## src/rtl/sprite_pkg.sv

```systemverilog
// Shared sprite types and geometry defaults; SPRITE_SCALE2X_EN selects 2x on-screen scaling.
// No logic, no latency, no flow control.
package sprite_pkg;

    localparam int SPR_W_DEF = 16;
    localparam int SPR_H_DEF = 16;

`ifdef SPRITE_SCALE2X_EN
    localparam int SPR_S  = 2;
    localparam int SPR_SH = 1;
`else
    localparam int SPR_S  = 1;
    localparam int SPR_SH = 0;
`endif

    typedef enum logic [1:0] {
        IDLE   = 2'd0,
        FETCH  = 2'd1,
        WAIT_X = 2'd2,
        SHIFT  = 2'd3
    } spr_state_t;

endpackage

```

## src/rtl/sprite_row_shifter.sv

```systemverilog
// Sprite row load/shift register with emitted-bit counter; SPRITE_SCALE2X_EN adds a 2-strobe hold.
// Latency: load and step take effect on the next edge; no backpressure, driven by the sequencer FSM.
module sprite_row_shifter
    import sprite_pkg::*;
#(
    parameter int SPR_W = SPR_W_DEF
) (
    input  logic             clk,
    input  logic             rst_n,
    input  logic             load_i,
    input  logic [SPR_W-1:0] data_i,
    input  logic             step_i,
    output logic             bit_o,
    output logic             done_o
);

    localparam int CW = $clog2(SPR_W + 1);

    logic [SPR_W-1:0] shreg_q, shreg_d;
    logic [CW-1:0]    cnt_q, cnt_d;
    logic             adv;

`ifdef SPRITE_SCALE2X_EN
    logic hold_q, hold_d;

    // Each bit is presented for two strobes; the shift happens on the second one.
    always_comb begin
        hold_d = hold_q;
        if (load_i) begin
            hold_d = 1'b0;
        end else if (step_i) begin
            hold_d = ~hold_q;
        end
    end

    always_ff @(posedge clk or negedge rst_n) begin
        if (!rst_n) begin
            hold_q <= 1'b0;
        end else begin
            hold_q <= hold_d;
        end
    end

    assign adv = step_i && hold_q;
`else
    assign adv = step_i;
`endif

    always_comb begin
        shreg_d = shreg_q;
        cnt_d   = cnt_q;
        if (load_i) begin
            shreg_d = data_i;
            cnt_d   = '0;
        end else if (adv) begin
            shreg_d = {shreg_q[SPR_W-2:0], 1'b0};
            cnt_d   = cnt_q + 1'b1;
        end
    end

    always_ff @(posedge clk or negedge rst_n) begin
        if (!rst_n) begin
            shreg_q <= '0;
            cnt_q   <= '0;
        end else begin
            shreg_q <= shreg_d;
            cnt_q   <= cnt_d;
        end
    end

    assign bit_o  = shreg_q[SPR_W-1];
    assign done_o = (cnt_q == CW'(SPR_W));

endmodule

```

## src/rtl/sprite_line_sequencer.sv

```systemverilog
// Per-scanline sprite ROM fetch and MSB-first pixel mask serialiser; SPRITE_SCALE2X_EN doubles size.
// Latency: pix_on lags its pix_en by one strobe; no backpressure, line_start aborts any line in flight.
module sprite_line_sequencer
    import sprite_pkg::*;
#(
    parameter int XW    = 10,
    parameter int YW    = 10,
    parameter int SPR_W = SPR_W_DEF,
    parameter int SPR_H = SPR_H_DEF
) (
    input  logic                     clk,
    input  logic                     rst_n,
    input  logic                     line_start,
    input  logic                     pix_en,
    input  logic [XW-1:0]            vga_x,
    input  logic [YW-1:0]            vga_y,
    input  logic                     spr_en,
    input  logic [XW-1:0]            spr_x,
    input  logic [YW-1:0]            spr_y,
    output logic [$clog2(SPR_H)-1:0] rom_addr,
    input  logic [SPR_W-1:0]         rom_data,
    output logic                     pix_on,
    output logic                     busy
);

    localparam int            AW   = $clog2(SPR_H);
    localparam logic [YW-1:0] SPAN = YW'(SPR_H * SPR_S);

    spr_state_t    state_q, state_d;
    logic [XW-1:0] latch_x_q, latch_x_d;
    logic [AW-1:0] rom_addr_q, rom_addr_d;
    logic          pix_on_q, pix_on_d;

    logic [YW-1:0] dy;
    logic          hit;
    logic          x_match;
    logic          sh_load, sh_step, sh_bit, sh_done;

    // The explicit >= guard keeps a sprite near the bottom from wrapping onto the top lines.
    assign dy      = vga_y - spr_y;
    assign hit     = spr_en && (vga_y >= spr_y) && (dy < SPAN);
    assign x_match = (vga_x == latch_x_q);

    sprite_row_shifter #(
        .SPR_W (SPR_W)
    ) u_shifter (
        .clk    (clk),
        .rst_n  (rst_n),
        .load_i (sh_load),
        .data_i (rom_data),
        .step_i (sh_step),
        .bit_o  (sh_bit),
        .done_o (sh_done)
    );

    always_ff @(posedge clk or negedge rst_n) begin
        if (!rst_n) begin
            state_q <= IDLE;
        end else begin
            state_q <= state_d;
        end
    end

    always_comb begin
        state_d = state_q;
        if (line_start) begin
            state_d = hit ? FETCH : IDLE;
        end else begin
            case (state_q)
                FETCH:   state_d = WAIT_X;
                WAIT_X:  if (pix_en && x_match) state_d = SHIFT;
                SHIFT:   if (pix_en && sh_done) state_d = IDLE;
                default: state_d = state_q;
            endcase
        end
    end

    always_comb begin
        latch_x_d  = latch_x_q;
        rom_addr_d = rom_addr_q;
        pix_on_d   = pix_on_q;
        sh_load    = 1'b0;
        sh_step    = 1'b0;
        if (line_start) begin
            latch_x_d = spr_x;
            pix_on_d  = 1'b0;
            if (hit) begin
                rom_addr_d = AW'(dy >> SPR_SH);
            end
        end else begin
            case (state_q)
                IDLE: begin
                    if (pix_en) pix_on_d = 1'b0;
                end
                FETCH: begin
                    sh_load = 1'b1;
                end
                WAIT_X: begin
                    if (pix_en) begin
                        pix_on_d = x_match ? sh_bit : 1'b0;
                        sh_step  = x_match;
                    end
                end
                SHIFT: begin
                    if (pix_en) begin
                        pix_on_d = sh_done ? 1'b0 : sh_bit;
                        sh_step  = !sh_done;
                    end
                end
                default: pix_on_d = 1'b0;
            endcase
        end
    end

    always_ff @(posedge clk or negedge rst_n) begin
        if (!rst_n) begin
            latch_x_q  <= '0;
            rom_addr_q <= '0;
            pix_on_q   <= 1'b0;
        end else begin
            latch_x_q  <= latch_x_d;
            rom_addr_q <= rom_addr_d;
            pix_on_q   <= pix_on_d;
        end
    end

    assign rom_addr = rom_addr_q;
    assign pix_on   = pix_on_q;
    assign busy     = (state_q != IDLE);

endmodule

```

## config.mk

```make
export PLATFORM = ihp-sg13g2
export DESIGN_NAME = sprite_line_sequencer
export DESIGN_NICKNAME = d
export VERILOG_FILES = /design/src/rtl/sprite_pkg.sv /design/src/rtl/sprite_row_shifter.sv /design/src/rtl/sprite_line_sequencer.sv
export SDC_FILE = /design/constraint.sdc
export NUM_CORES = 1
export LEC_CHECK = 0
export BUFFER_PORTS_ARGS = -buffer_cell sg13g2_buf_2
export CELL_PAD_IN_SITES_DETAIL_PLACEMENT = 0
export CELL_PAD_IN_SITES_GLOBAL_PLACEMENT = 1
export CORE_AREA = 18 18 116 119
export DETAILED_ROUTE_END_ITERATION = 6
export DIE_AREA = 0 0 134 137
export PLACE_DENSITY_LB_ADDON = 0.1
export SYNTH_ARGS = -nofsm -noshare
export SYNTH_HDL_FRONTEND = slang
export SYNTH_SLANG_ARGS = --single-unit
export TNS_END_PERCENT = 20
```

## constraint.sdc

```tcl
create_clock -name clk -period 3.97 [get_ports clk]
set_input_delay 0.9925 -clock clk [delete_from_list [all_inputs] [get_ports clk]]
set_output_delay 0.9925 -clock clk [all_outputs]
set_load 0.01 [all_outputs]
```

==> metrics, run 1 <==
register area share after synthesis 0.437; area of the multi-input gates 2310 sq um; total power 0.982 mW; max-cap viol count 0; CP required 4070 ps; DR iter-0 viols 94; drt drc 0; pre-CTS setup slack 1120 ps; # hold bufs at CTS 0; post-synth cell types 28; sw frac 0.180; max_slew headroom 0.837; Simple-Gate Fraction of Synth Area 0.179; Cells after Synth 239; GRT Util Overall 0.0597; Setup crit start kind input port; Min Hold Slack 293 ps; worst hold path type reg -> reg; worst-path cell chain buf_2, xnor2_1, nand4_1, nor4_1, a21o_1, nand2_1, buf_1, buf_1, mux2_1, mux2_1; WL final 7.64 mm; combinational share of power 0.180; grt Metal4 use 0; ys flop type dfrbpq_1; core area 9580 sq um; worst-case clock buffer depth 2; most frequent cell after synthesis mux2_1; number of global-route vias before repair 1,994; Power Dens Cells 195 nW/um^2; RSZ-0062 raised after global routing false; worst reg2reg path depth 9; Pint 0.806 mW; Area Growth Syn to Fin 18.6%; maximum vdd drop 1410 uV; setup_tns 0 ps; drt pass-1 iters 4; total number of vias 1,835; Die ar. 18,400 sq um; Metal2 Usage GRT 0.156; HPWL Detailed 6.37 mm; Chip Height 137 microns; Final Core Density 0.527; Mapped Area 4260 sq um; fill count 564; post-route ant nets 0; Slew @ Worst Pin 408 ps; leak pwr 306 nW; Arr. time, crit path 2710 ps; CP endpoint kind flop; hold endpoint pix_on; final hold vios 0; R2R setup slack 1980 ps; Resized cells post-CTS 0; largest family of logic cells by synthesized area multiplexers; FF-to-FF Start latch_x_q[0]; Sequential Power Share 0.650; Metal3 usage 0.0900; flops & latches, synth 38; H-tree levels 3; Clock Pin Slew Worst Setup and Hold Paths 40 ps; post-route clock period utilization 0.658; routed len/inst 23.7 microns; Max stage delay on crit path 310 ps; outcome finished clean; Mapped Avg Cell Area 17.8 sq um; Remaining Overflow, GRT 0; setup repair bufs after CTS 0; mux contribution to synthesized area 0.209; Tapcells 0; Sink Count 38; TritonCTS buffer count 9; clock power share 0.171; final worst slack 1360 ps; Max FO, Critical Path 8; Max Clk Rate 383 MHz; first-pass GRT wire length 12.2 mm; FF-to-FF End u_shifter.shreg_q[4]; post-synthesis xor/xnor area fraction 0.0818; IO Count 67; ant diodes 0; largest net degree at the start of global routing 9; clock skew 4.88 ps; WS Path Type in -> reg; worst-skew pair later-pin latency 220 ps; number of port buffers 66; top cells by count, synth mux2_1, dfrbpq_1, nor2_1, xnor2_1, nand2_1; busiest grt layer Metal2; CP bufs+invs 3; NetSw 0.176 mW; hold path start pix_on; Synth Warn # 1; Compound-Gate Fraction of Synth Area 0.0711; Vias/cell 5.68; top post-synthesis cells by area dfrbpq_1, mux2_1, xnor2_1; initial antenna violation count 0; RD Place Congestion 0.487; row cnt 26; slowest stage cell, crit path nor4_1; Final Critical Period 2610 ps; nets 384; CTS tree done; Die W 134 microns; FF+latch area 1860 sq um; largest area contributor in the netlist dfrbpq_1; setup violators final 0; clk root buf buf_4; family with the most delay on the worst path simple AND/OR/NAND/NOR gates; WHS Path Cells 2; top cell type's share of synthesized area 0.437; proportion of layout cells with a drive suffix above 1 0.245; Initial Utilization 0.445; fin. max-slew vios 0; Post-Synthesis Net Count 300; max-fanout violation count 0
## worst register-to-register path: stages, from the launching register on
cell,delay (ps)
dfrbpq_1,200
xnor2_1,100
nand4_1,160
nor4_1,320
a21o_1,200
nand2_1,210
buf_1,200
buf_1,210
mux2_1,170
mux2_1,110
## registers in the layout, summed over array words and instances, names as in the netlist
register	flops
pix_on	1
rom_addr	4
latch_x_q	10
state_q	2
u_shifter.cnt_q	5
u_shifter.shreg_q	16
## placed cells by master, fill, tap and decap left out, types with 5 or more instances in the layout
| cell type | netlist | final |
|---|---|---|
| o21ai_1 | 11 | 11 |
| nor2_1 | 17 | 17 |
| nand4_1 | 7 | 7 |
| a221oi_1 | 5 | 5 |
| buf_4 | 0 | 9 |
| xor2_1 | 7 | 7 |
| a21oi_1 | 9 | 9 |
| dfrbpq_1 | 38 | 38 |
| buf_1 | 6 | 13 |
| nor2b_1 | 8 | 8 |
| mux2_1 | 48 | 48 |
| buf_2 | 0 | 66 |
| nand2_1 | 16 | 16 |
| xnor2_1 | 17 | 17 |
| nand2b_1 | 10 | 10 |
| nor3_1 | 6 | 6 |
| inv_1 | 9 | 11 |
## metal layers
metal | wire length, microns | vias to the layer above
Metal1 | - | 1041
Metal2 | 4510 | 784
Metal4 | 33 | 0
Metal3 | 3100 | 10
Metal5 | 0 | -
## how the worst max path moves through the flow
stage / from / end / cells after the start
floorplan: spr_y[0] / rom_addr[3] / 8
global placement: vga_x[2] / u_shifter.shreg_q[3] / 10
detailed placement: vga_x[2] / u_shifter.shreg_q[4] / 10
CTS: vga_x[2] / u_shifter.shreg_q[4] / 10
global route: vga_x[0] / u_shifter.shreg_q[3] / 10
finish: vga_x[2] / u_shifter.shreg_q[4] / 10
## final cells by class
type | instances | share of cell area
Inverter | 9 | 0.00970
Sequential cell | 38 | 0.369
Multi-Input combinational cell | 186 | 0.457
Clock buffer | 9 | 0.0259
Timing Repair Buffer | 79 | 0.137
Clock inverter | 2 | 0.00216
## cells by family after synthesis
kind of cell | after synthesis
flip-flops | 38
AND/OR/NAND/NOR | 84
AO/OA/AOI/OAI | 29
multiplexers | 49
buffers and inverters | 15
XOR/XNOR | 24
## power groups by stage
stage	Sequential [mW]	Clock [mW]	Combinational (mW)
finish	0.638	0.168	0.176
global route	0.646	0.190	0.196
CTS	0.640	0.172	0.178
detailed placement	0.646	0	0.177
global placement	0.645	0	0.174
floorplan	0.637	0	0.124
## metrics by stage
| step | instances | cell area, sq um |
|---|---|---|
| 6_report | 323 | 5050 |
| 5_1_grt | 323 | 5050 |
| 4_1_cts | 323 | 5050 |
| 3_5_place_dp | 312 | 4910 |
| 3_3_place_gp | 312 | 4910 |
| 2_1_floorplan | 239 | 4260 |
No activity file was read; power rests on OpenSTA's default activity.
==> inputs of run 2 (changes only) <==
--- a/config.mk
+++ b/config.mk
@@ -5,12 +5,13 @@
 export SDC_FILE = /design/constraint.sdc
 export NUM_CORES = 1
 export LEC_CHECK = 0
+export ABC_AREA = 1
 export BUFFER_PORTS_ARGS = -buffer_cell sg13g2_buf_2
 export CELL_PAD_IN_SITES_DETAIL_PLACEMENT = 0
 export CELL_PAD_IN_SITES_GLOBAL_PLACEMENT = 1
-export CORE_AREA = 18 18 116 119
+export CORE_AREA = 18 18 125 128
 export DETAILED_ROUTE_END_ITERATION = 6
-export DIE_AREA = 0 0 134 137
+export DIE_AREA = 0 0 143 146
 export PLACE_DENSITY_LB_ADDON = 0.1
 export SYNTH_ARGS = -nofsm -noshare
 export SYNTH_HDL_FRONTEND = slang
==> constraint.sdc (replaced) <==
create_clock -name clk -period 2.2 [get_ports clk]
set_input_delay 0.55 -clock clk [delete_from_list [all_inputs] [get_ports clk]]
set_output_delay 0.55 -clock clk [all_outputs]
set_load 0.01 [all_outputs]
==> metrics, run 2 <==
largest net degree at the start of global routing 9 (unchanged); maximum vdd drop 7090 uV (+400%); Chip Height 146 microns (+6.6%); Final Critical Period 1690 ps; register area share after synthesis 0.453 (+0.0162); top post-synthesis cells by area dfrbpq_1, nand2_1, o21ai_1; Clock Pin Slew Worst Setup and Hold Paths 40 ps (about the same); max reg flops 16 (unchanged); proportion of layout cells with a drive suffix above 1 0.249 (+0.00408); H-tree levels 3 (unchanged); outcome finished clean; setup_tns 0 ps (unchanged); first-pass GRT wire length 12.5 mm (+2.2%); Biggest register u_shifter.shreg_q; RSZ-0062 raised after global routing false; most frequent cells in the layout buf_2, nand2_1, dfrbpq_1, inv_1; max-fanout violation count 0 (unchanged); max-cap viol count 0 (unchanged); FF+latch area 1860 sq um (unchanged); Area Growth Syn to Fin 19.4%; worst-case clock buffer depth 2 (unchanged); top cell type's share of synthesized area 0.453 (+0.0162); slowest stage cell, crit path xnor2_1; RD Place Congestion 0.493 (+1.2%); Max FO, Critical Path 5 (-3); # hold bufs at CTS 0 (unchanged); CP bufs+invs 2 (-1); clk root buf buf_4; Remaining Overflow, GRT 0 (unchanged); family with the most delay on the worst path simple AND/OR/NAND/NOR gates; total number of vias 1,950 (+6.3%); post-route clock period utilization 0.769; Mapped Avg Cell Area 14.2 sq um (-20%); biggest regs u_shifter.shreg_q (16), latch_x_q (10), u_shifter.cnt_q (5); Sink Count 38 (unchanged); routed len/inst 20.8 microns (-12%); Mapped Area 4110 sq um (-3.6%); Slew @ Worst Pin 238 ps (-170 ps); leak pwr 413 nW (+35%); Synth Warn # 1 (unchanged); CTS tree done; post-route ant nets 0 (unchanged); Setup crit start kind input port; largest area contributor in the netlist dfrbpq_1; flops & latches, synth 38 (unchanged); ant diodes 0 (unchanged); Initial Utilization 0.364 (-0.0806); area of the multi-input gates 1980 sq um (-14%); Tapcells 0 (unchanged); Vias/cell 5.21 (-8.2%); pre-CTS setup slack 246 ps (-877 ps); initial antenna violation count 0 (unchanged); Most common cell on crit path nand2_2; setup repair bufs after CTS 0 (unchanged); final worst slack 508 ps (-851 ps); WL final 7.80 mm (+2.0%); number of global-route vias before repair 2,144 (+7.5%); worst-skew pair later-pin latency 220 ps (about the same); most frequent cell after synthesis nand2_1; Max stage delay on crit path 200 ps (-110 ps); Resized cells post-CTS 0 (unchanged); ys flop type dfrbpq_1; commonest non-fill, non-tap cell in the layout buf_2; DR iter-0 viols 66 (-30%); nets 435 (+13%); fill count 742 (+32%); post-synth cell types 27 (-3.6%); Die ar. 20,900 sq um (+14%); Cells after Synth 289 (+21%); Die W 143 microns (+6.7%); WS Path Type in -> reg; HPWL Detailed 6.43 mm (+0.93%); final hold vios 0 (unchanged); Arr. time, crit path 1790 ps (-920 ps); fin. max-slew vios 0 (unchanged); IO Count 67 (unchanged); max_slew headroom 0.905 (+0.0676); CP required 2300 ps (-1770 ps); CP endpoint kind flop; number of port buffers 66 (unchanged); GRT Util Overall 0.0531 (-0.00662); top cells by count, synth nand2_1, dfrbpq_1, inv_1, nor2_1, o21ai_1; Max Clk Rate 591 MHz; row cnt 28 (+7.7%); Post-Synthesis Net Count 350 (+17%); drt drc 0 (unchanged); clock skew 3.13 ps (-1.75 ps); R2R setup slack 720 ps (-1260 ps); setup violators final 0 (unchanged); drt pass-1 iters 4 (unchanged); core area 11,300 sq um (+18%); Min Hold Slack 296 ps (+2.71 ps); worst-path cell chain buf_2, inv_4, nor2_2, o21ai_1, nand2_1, nand2_2, nand2_2, nand2_2, nand2_2, nand2_2, nand2_2, nand2b_2, nand2_2, a21oi_2, xnor2_1, nand2_2, nand2_1, nand2_1; Power Dens Cells 372 nW/um^2 (+91%); worst hold path type reg -> reg; TritonCTS buffer count 9 (unchanged)
==> run 2: layer usage <==
layer | global-route usage | share of wire | routed length, microns | vias to the layer above
Metal2 | 0.119 | 0.51 | 4010 | 812
Metal4 | 0 | 0.0095 | 74 | 0
Metal3 | 0.0952 | 0.48 | 3720 | 16
Metal1 | - | - | - | 1122
Metal5 | 0 | 0 | 0 | -
==> run 2: cell families (layout without fill, tap and decap cells) <==
| logic type | after synthesis | in the layout | synth area share |
|---|---|---|---|
| AND/OR/NAND/NOR | 133 | 133 | 0.273 |
| XOR/XNOR | 20 | 20 | 0.0707 |
| buffers and inverters | 44 | 129 | 0.0636 |
| flip-flops | 38 | 38 | 0.453 |
| multiplexers | 8 | 8 | 0.0353 |
| AO/OA/AOI/OAI | 46 | 46 | 0.104 |
==> run 2: path summary, 6_finish.rpt <==
kind | from | end | cells after the start
worst max-delay path | spr_y[0] | rom_addr[0] | 18
worst min-delay path | rom_addr[1] | rom_addr[1] | 2
worst max register to register | latch_x_q[0] | u_shifter.cnt_q[4] | 11
worst min register to register | rom_addr[1] | rom_addr[1] | 2
max in group asynchronous | rst_n | latch_x_q[6] | 3
min in group asynchronous | rst_n | u_shifter.shreg_q[7] | 1
==> run 2: tightest hold or removal path, cell delays in order, from the launching register on <==
cell and delay [ps]:
dfrbpq_1 180, nand2_1 40, nand2_1 40
==> run 2: area by class of cell <==
class | count | share of cell area
Clock buffer | 9 | 0.0266
Clock inverter | 2 | 0.00222
Inverter | 37 | 0.0425
Multi-Input combinational cell | 207 | 0.405
Sequential cell | 38 | 0.379
Timing Repair Buffer | 81 | 0.145
==> run 2: power breakdown <==
group	internal, mW	switching (mW)
combinational	0.160	0.176
sequential	1.15	0.0389
clock	0.152	0.149
==> run 2: stage by stage <==
stage | util | std cells | power [mW] | cell area [sq um]
after floorplan | - | 289 | 1.42 | 4110
after CTS | 0.435 | 374 | 1.85 | 4910
after global placement | 0.422 | 363 | 1.53 | 4760
after detailed placement | 0.422 | 363 | 1.54 | 4760
after global routing | 0.435 | 374 | 1.93 | 4910
final | 0.435 | 374 | 1.82 | 4910
==> inputs of run 3 (changes only) <==
--- a/config.mk
+++ b/config.mk
@@ -5,13 +5,13 @@
 export SDC_FILE = /design/constraint.sdc
 export NUM_CORES = 1
 export LEC_CHECK = 0
-export ABC_AREA = 1
+export ABC_AREA = 0
 export BUFFER_PORTS_ARGS = -buffer_cell sg13g2_buf_2
 export CELL_PAD_IN_SITES_DETAIL_PLACEMENT = 0
 export CELL_PAD_IN_SITES_GLOBAL_PLACEMENT = 1
-export CORE_AREA = 18 18 125 128
+export CORE_AREA = 18 18 124 127
 export DETAILED_ROUTE_END_ITERATION = 6
-export DIE_AREA = 0 0 143 146
+export DIE_AREA = 0 0 142 145
 export PLACE_DENSITY_LB_ADDON = 0.1
 export SYNTH_ARGS = -nofsm -noshare
 export SYNTH_HDL_FRONTEND = slang
==> constraint.sdc (replaced) <==
create_clock -name clk -period 1.45 [get_ports clk]
set_input_delay 0.3625 -clock clk [delete_from_list [all_inputs] [get_ports clk]]
set_output_delay 0.3625 -clock clk [all_outputs]
set_load 0.01 [all_outputs]
==> metrics, run 3 (synthesis gave the netlist of run 1 again) <==
Placed Area 5340 sq um (+12%); RD Place Congestion 0.482 (-2.3%); biggest regs u_shifter.shreg_q (16), latch_x_q (10), u_shifter.cnt_q (5); drt drc 0 (unchanged); commonest non-fill, non-tap cell in the layout buf_2; worst hold path type reg -> reg; initial antenna violation count 0 (unchanged); fin. max-slew vios 0 (unchanged); drt pass-1 iters 4 (unchanged); Initial Utilization 0.381 (+0.0169); FF-to-FF Start latch_x_q[4]; Die ar. 20,600 sq um (-1.4%); Vias/cell 5.21 (about the same); GRT Util Overall 0.0567 (+0.00360); worst-skew pair later-pin latency 220 ps (about the same); # hold bufs at CTS 0 (unchanged); Tapcells 0 (unchanged); Max Clk Rate 633 MHz; Remaining Overflow, GRT 0 (unchanged); max reg flops 16 (unchanged); setup violators final 5 (+5); nets 444 (+2.1%); sw frac 0.184 (-0.0154); WL final 8.19 mm (+5.0%); Setup crit start kind input port; Power Dens Cells 492 nW/um^2 (+32%); hold path start u_shifter.shreg_q[0]; setup_tns -621 ps (-621 ps); Biggest register u_shifter.shreg_q; pre-CTS setup slack -474 ps (-721 ps); post-route ant nets 0 (unchanged); H-tree levels 3 (unchanged); HPWL Detailed 6.81 mm (+5.9%); IO Count 67 (unchanged); fill count 690 (-7.0%); Arr. time, crit path 1690 ps (-100 ps); proportion of layout cells with a drive suffix above 1 0.245 (-0.00323); max-fanout violation count 0 (unchanged); CTS tree done; total number of vias 1,996 (+2.4%); FF+latch area 1860 sq um (unchanged); final worst slack -131 ps (-638 ps); Die W 142 microns (-0.70%); max_slew headroom 0.914 (+0.00860); combinational share of power 0.196 (+0.012); CP required 1560 ps (-740 ps); Layout Cells excl Fill 383 (+2.4%); TritonCTS buffer count 9 (unchanged); clock skew 5.23 ps (+2.10 ps); maximum vdd drop 12,600 uV (+78%); RSZ-0062 raised after global routing true; Final Core Density 0.500 (+0.0652); outcome finished with violations; most frequent cells in the layout buf_2, buf_1, mux2_1, dfrbpq_1; CP endpoint kind flop; worst-case clock buffer depth 2 (unchanged); Max FO, Critical Path 4 (-1); first-pass GRT wire length 13.2 mm (+5.5%); post-route clock period utilization 1.09; start point of the critical path vga_y[1]; Slew @ Worst Pin 216 ps (-21.6 ps); max-cap viol count 0 (unchanged); DR iter-0 viols 91 (+38%); routed len/inst 21.4 microns (+2.5%); post-route design area 5590 sq um (+14%); leak pwr 374 nW (-9.4%); number of port buffers 66 (unchanged); Pint 2.24 mW (+54%); ant diodes 0 (unchanged); Final Critical Period 1580 ps; clk root buf buf_4; Chip Height 145 microns (-0.68%); Sequential Power Share 0.635 (-0.016); row cnt 28 (unchanged); violated checks negative setup slack; largest net degree at the start of global routing 9 (unchanged); total power 2.75 mW (+51%); core area 11,200 sq um (-0.90%); clock power share 0.169 (+0.004); NetSw 0.505 mW (+39%); number of global-route vias before repair 2,217 (+3.4%); Clock Pin Slew Worst Setup and Hold Paths 40 ps (about the same); final hold vios 0 (unchanged); WS Path Type in -> reg; Sink Count 38 (unchanged); placed insts 367 (+1.1%); Area Growth Syn to Fin 31.2%; Min Hold Slack 298 ps (+2.18 ps); area of the multi-input gates 2330 sq um (+17%)
## run 3: cell count changes in the layout (fill, tap and decap cells not counted), sizes merged, moves of 6 or more
cell and change:
nor2b -6, nor2 -9, mux2 +41, inv -28, nand3 -11, nand2 -38
a21oi -10, buf +58, o21ai -14
## run 3: routing by layer
| layer | wire, microns | GRT usage | up-vias |
|---|---|---|---|
| Metal5 | 0 | 0 | - |
| Metal1 | - | - | 1162 |
| Metal2 | 4580 | 0.140 | 820 |
| Metal3 | 3550 | 0.0911 | 14 |
| Metal4 | 62 | 0 | 0 |
## run 3: layout make-up
cell class	count	area share
timing repair buffer	139	0.217
sequential	38	0.333
multi-input combinational	186	0.416
inverter	9	0.00876
clock inverter	2	0.00195
clock buffer	9	0.0234
## run 3: critical path, cell delays in order
cell      delay, ps
buf_2            60
buf_1            80
nor2b_1          80
a221oi_1         50
buf_2           100
nor3_1          130
a221oi_1        100
buf_2           120
and3_1           80
or4_1           220
nor2_2          120
mux2_1          180
## run 3: timing repair
| action | CTS | global route |
|---|---|---|
| cloned | 0 | 0 |
| pin swaps | 3 | 3 |
| setup buffers | 4 | 1 |
| setup endpoints to repair | 20 | 21 |
| gates resized for setup | 6 | 1 |
## run 3: final timing paths
check,depth (start not counted),slack [ps],to
max reg2reg,9,30,u_shifter.shreg_q[4]
min in group asynchronous,1,370,latch_x_q[1]
min,2,300,u_shifter.shreg_q[0]
min reg2reg,2,300,u_shifter.shreg_q[0]
max in group asynchronous,3,750,u_shifter.shreg_q[1]
max,12,-130,rom_addr[2]
## run 3: power by group through the flow
stage               logic (mW)  clock network, mW  registers, mW
floorplan                0.339                  0           1.74
global placement         0.520                  0           1.76
detailed placement       0.524                  0           1.77
CTS                      0.544              0.479           1.75
global route             0.602              0.528           1.76
finish                   0.539              0.465           1.75
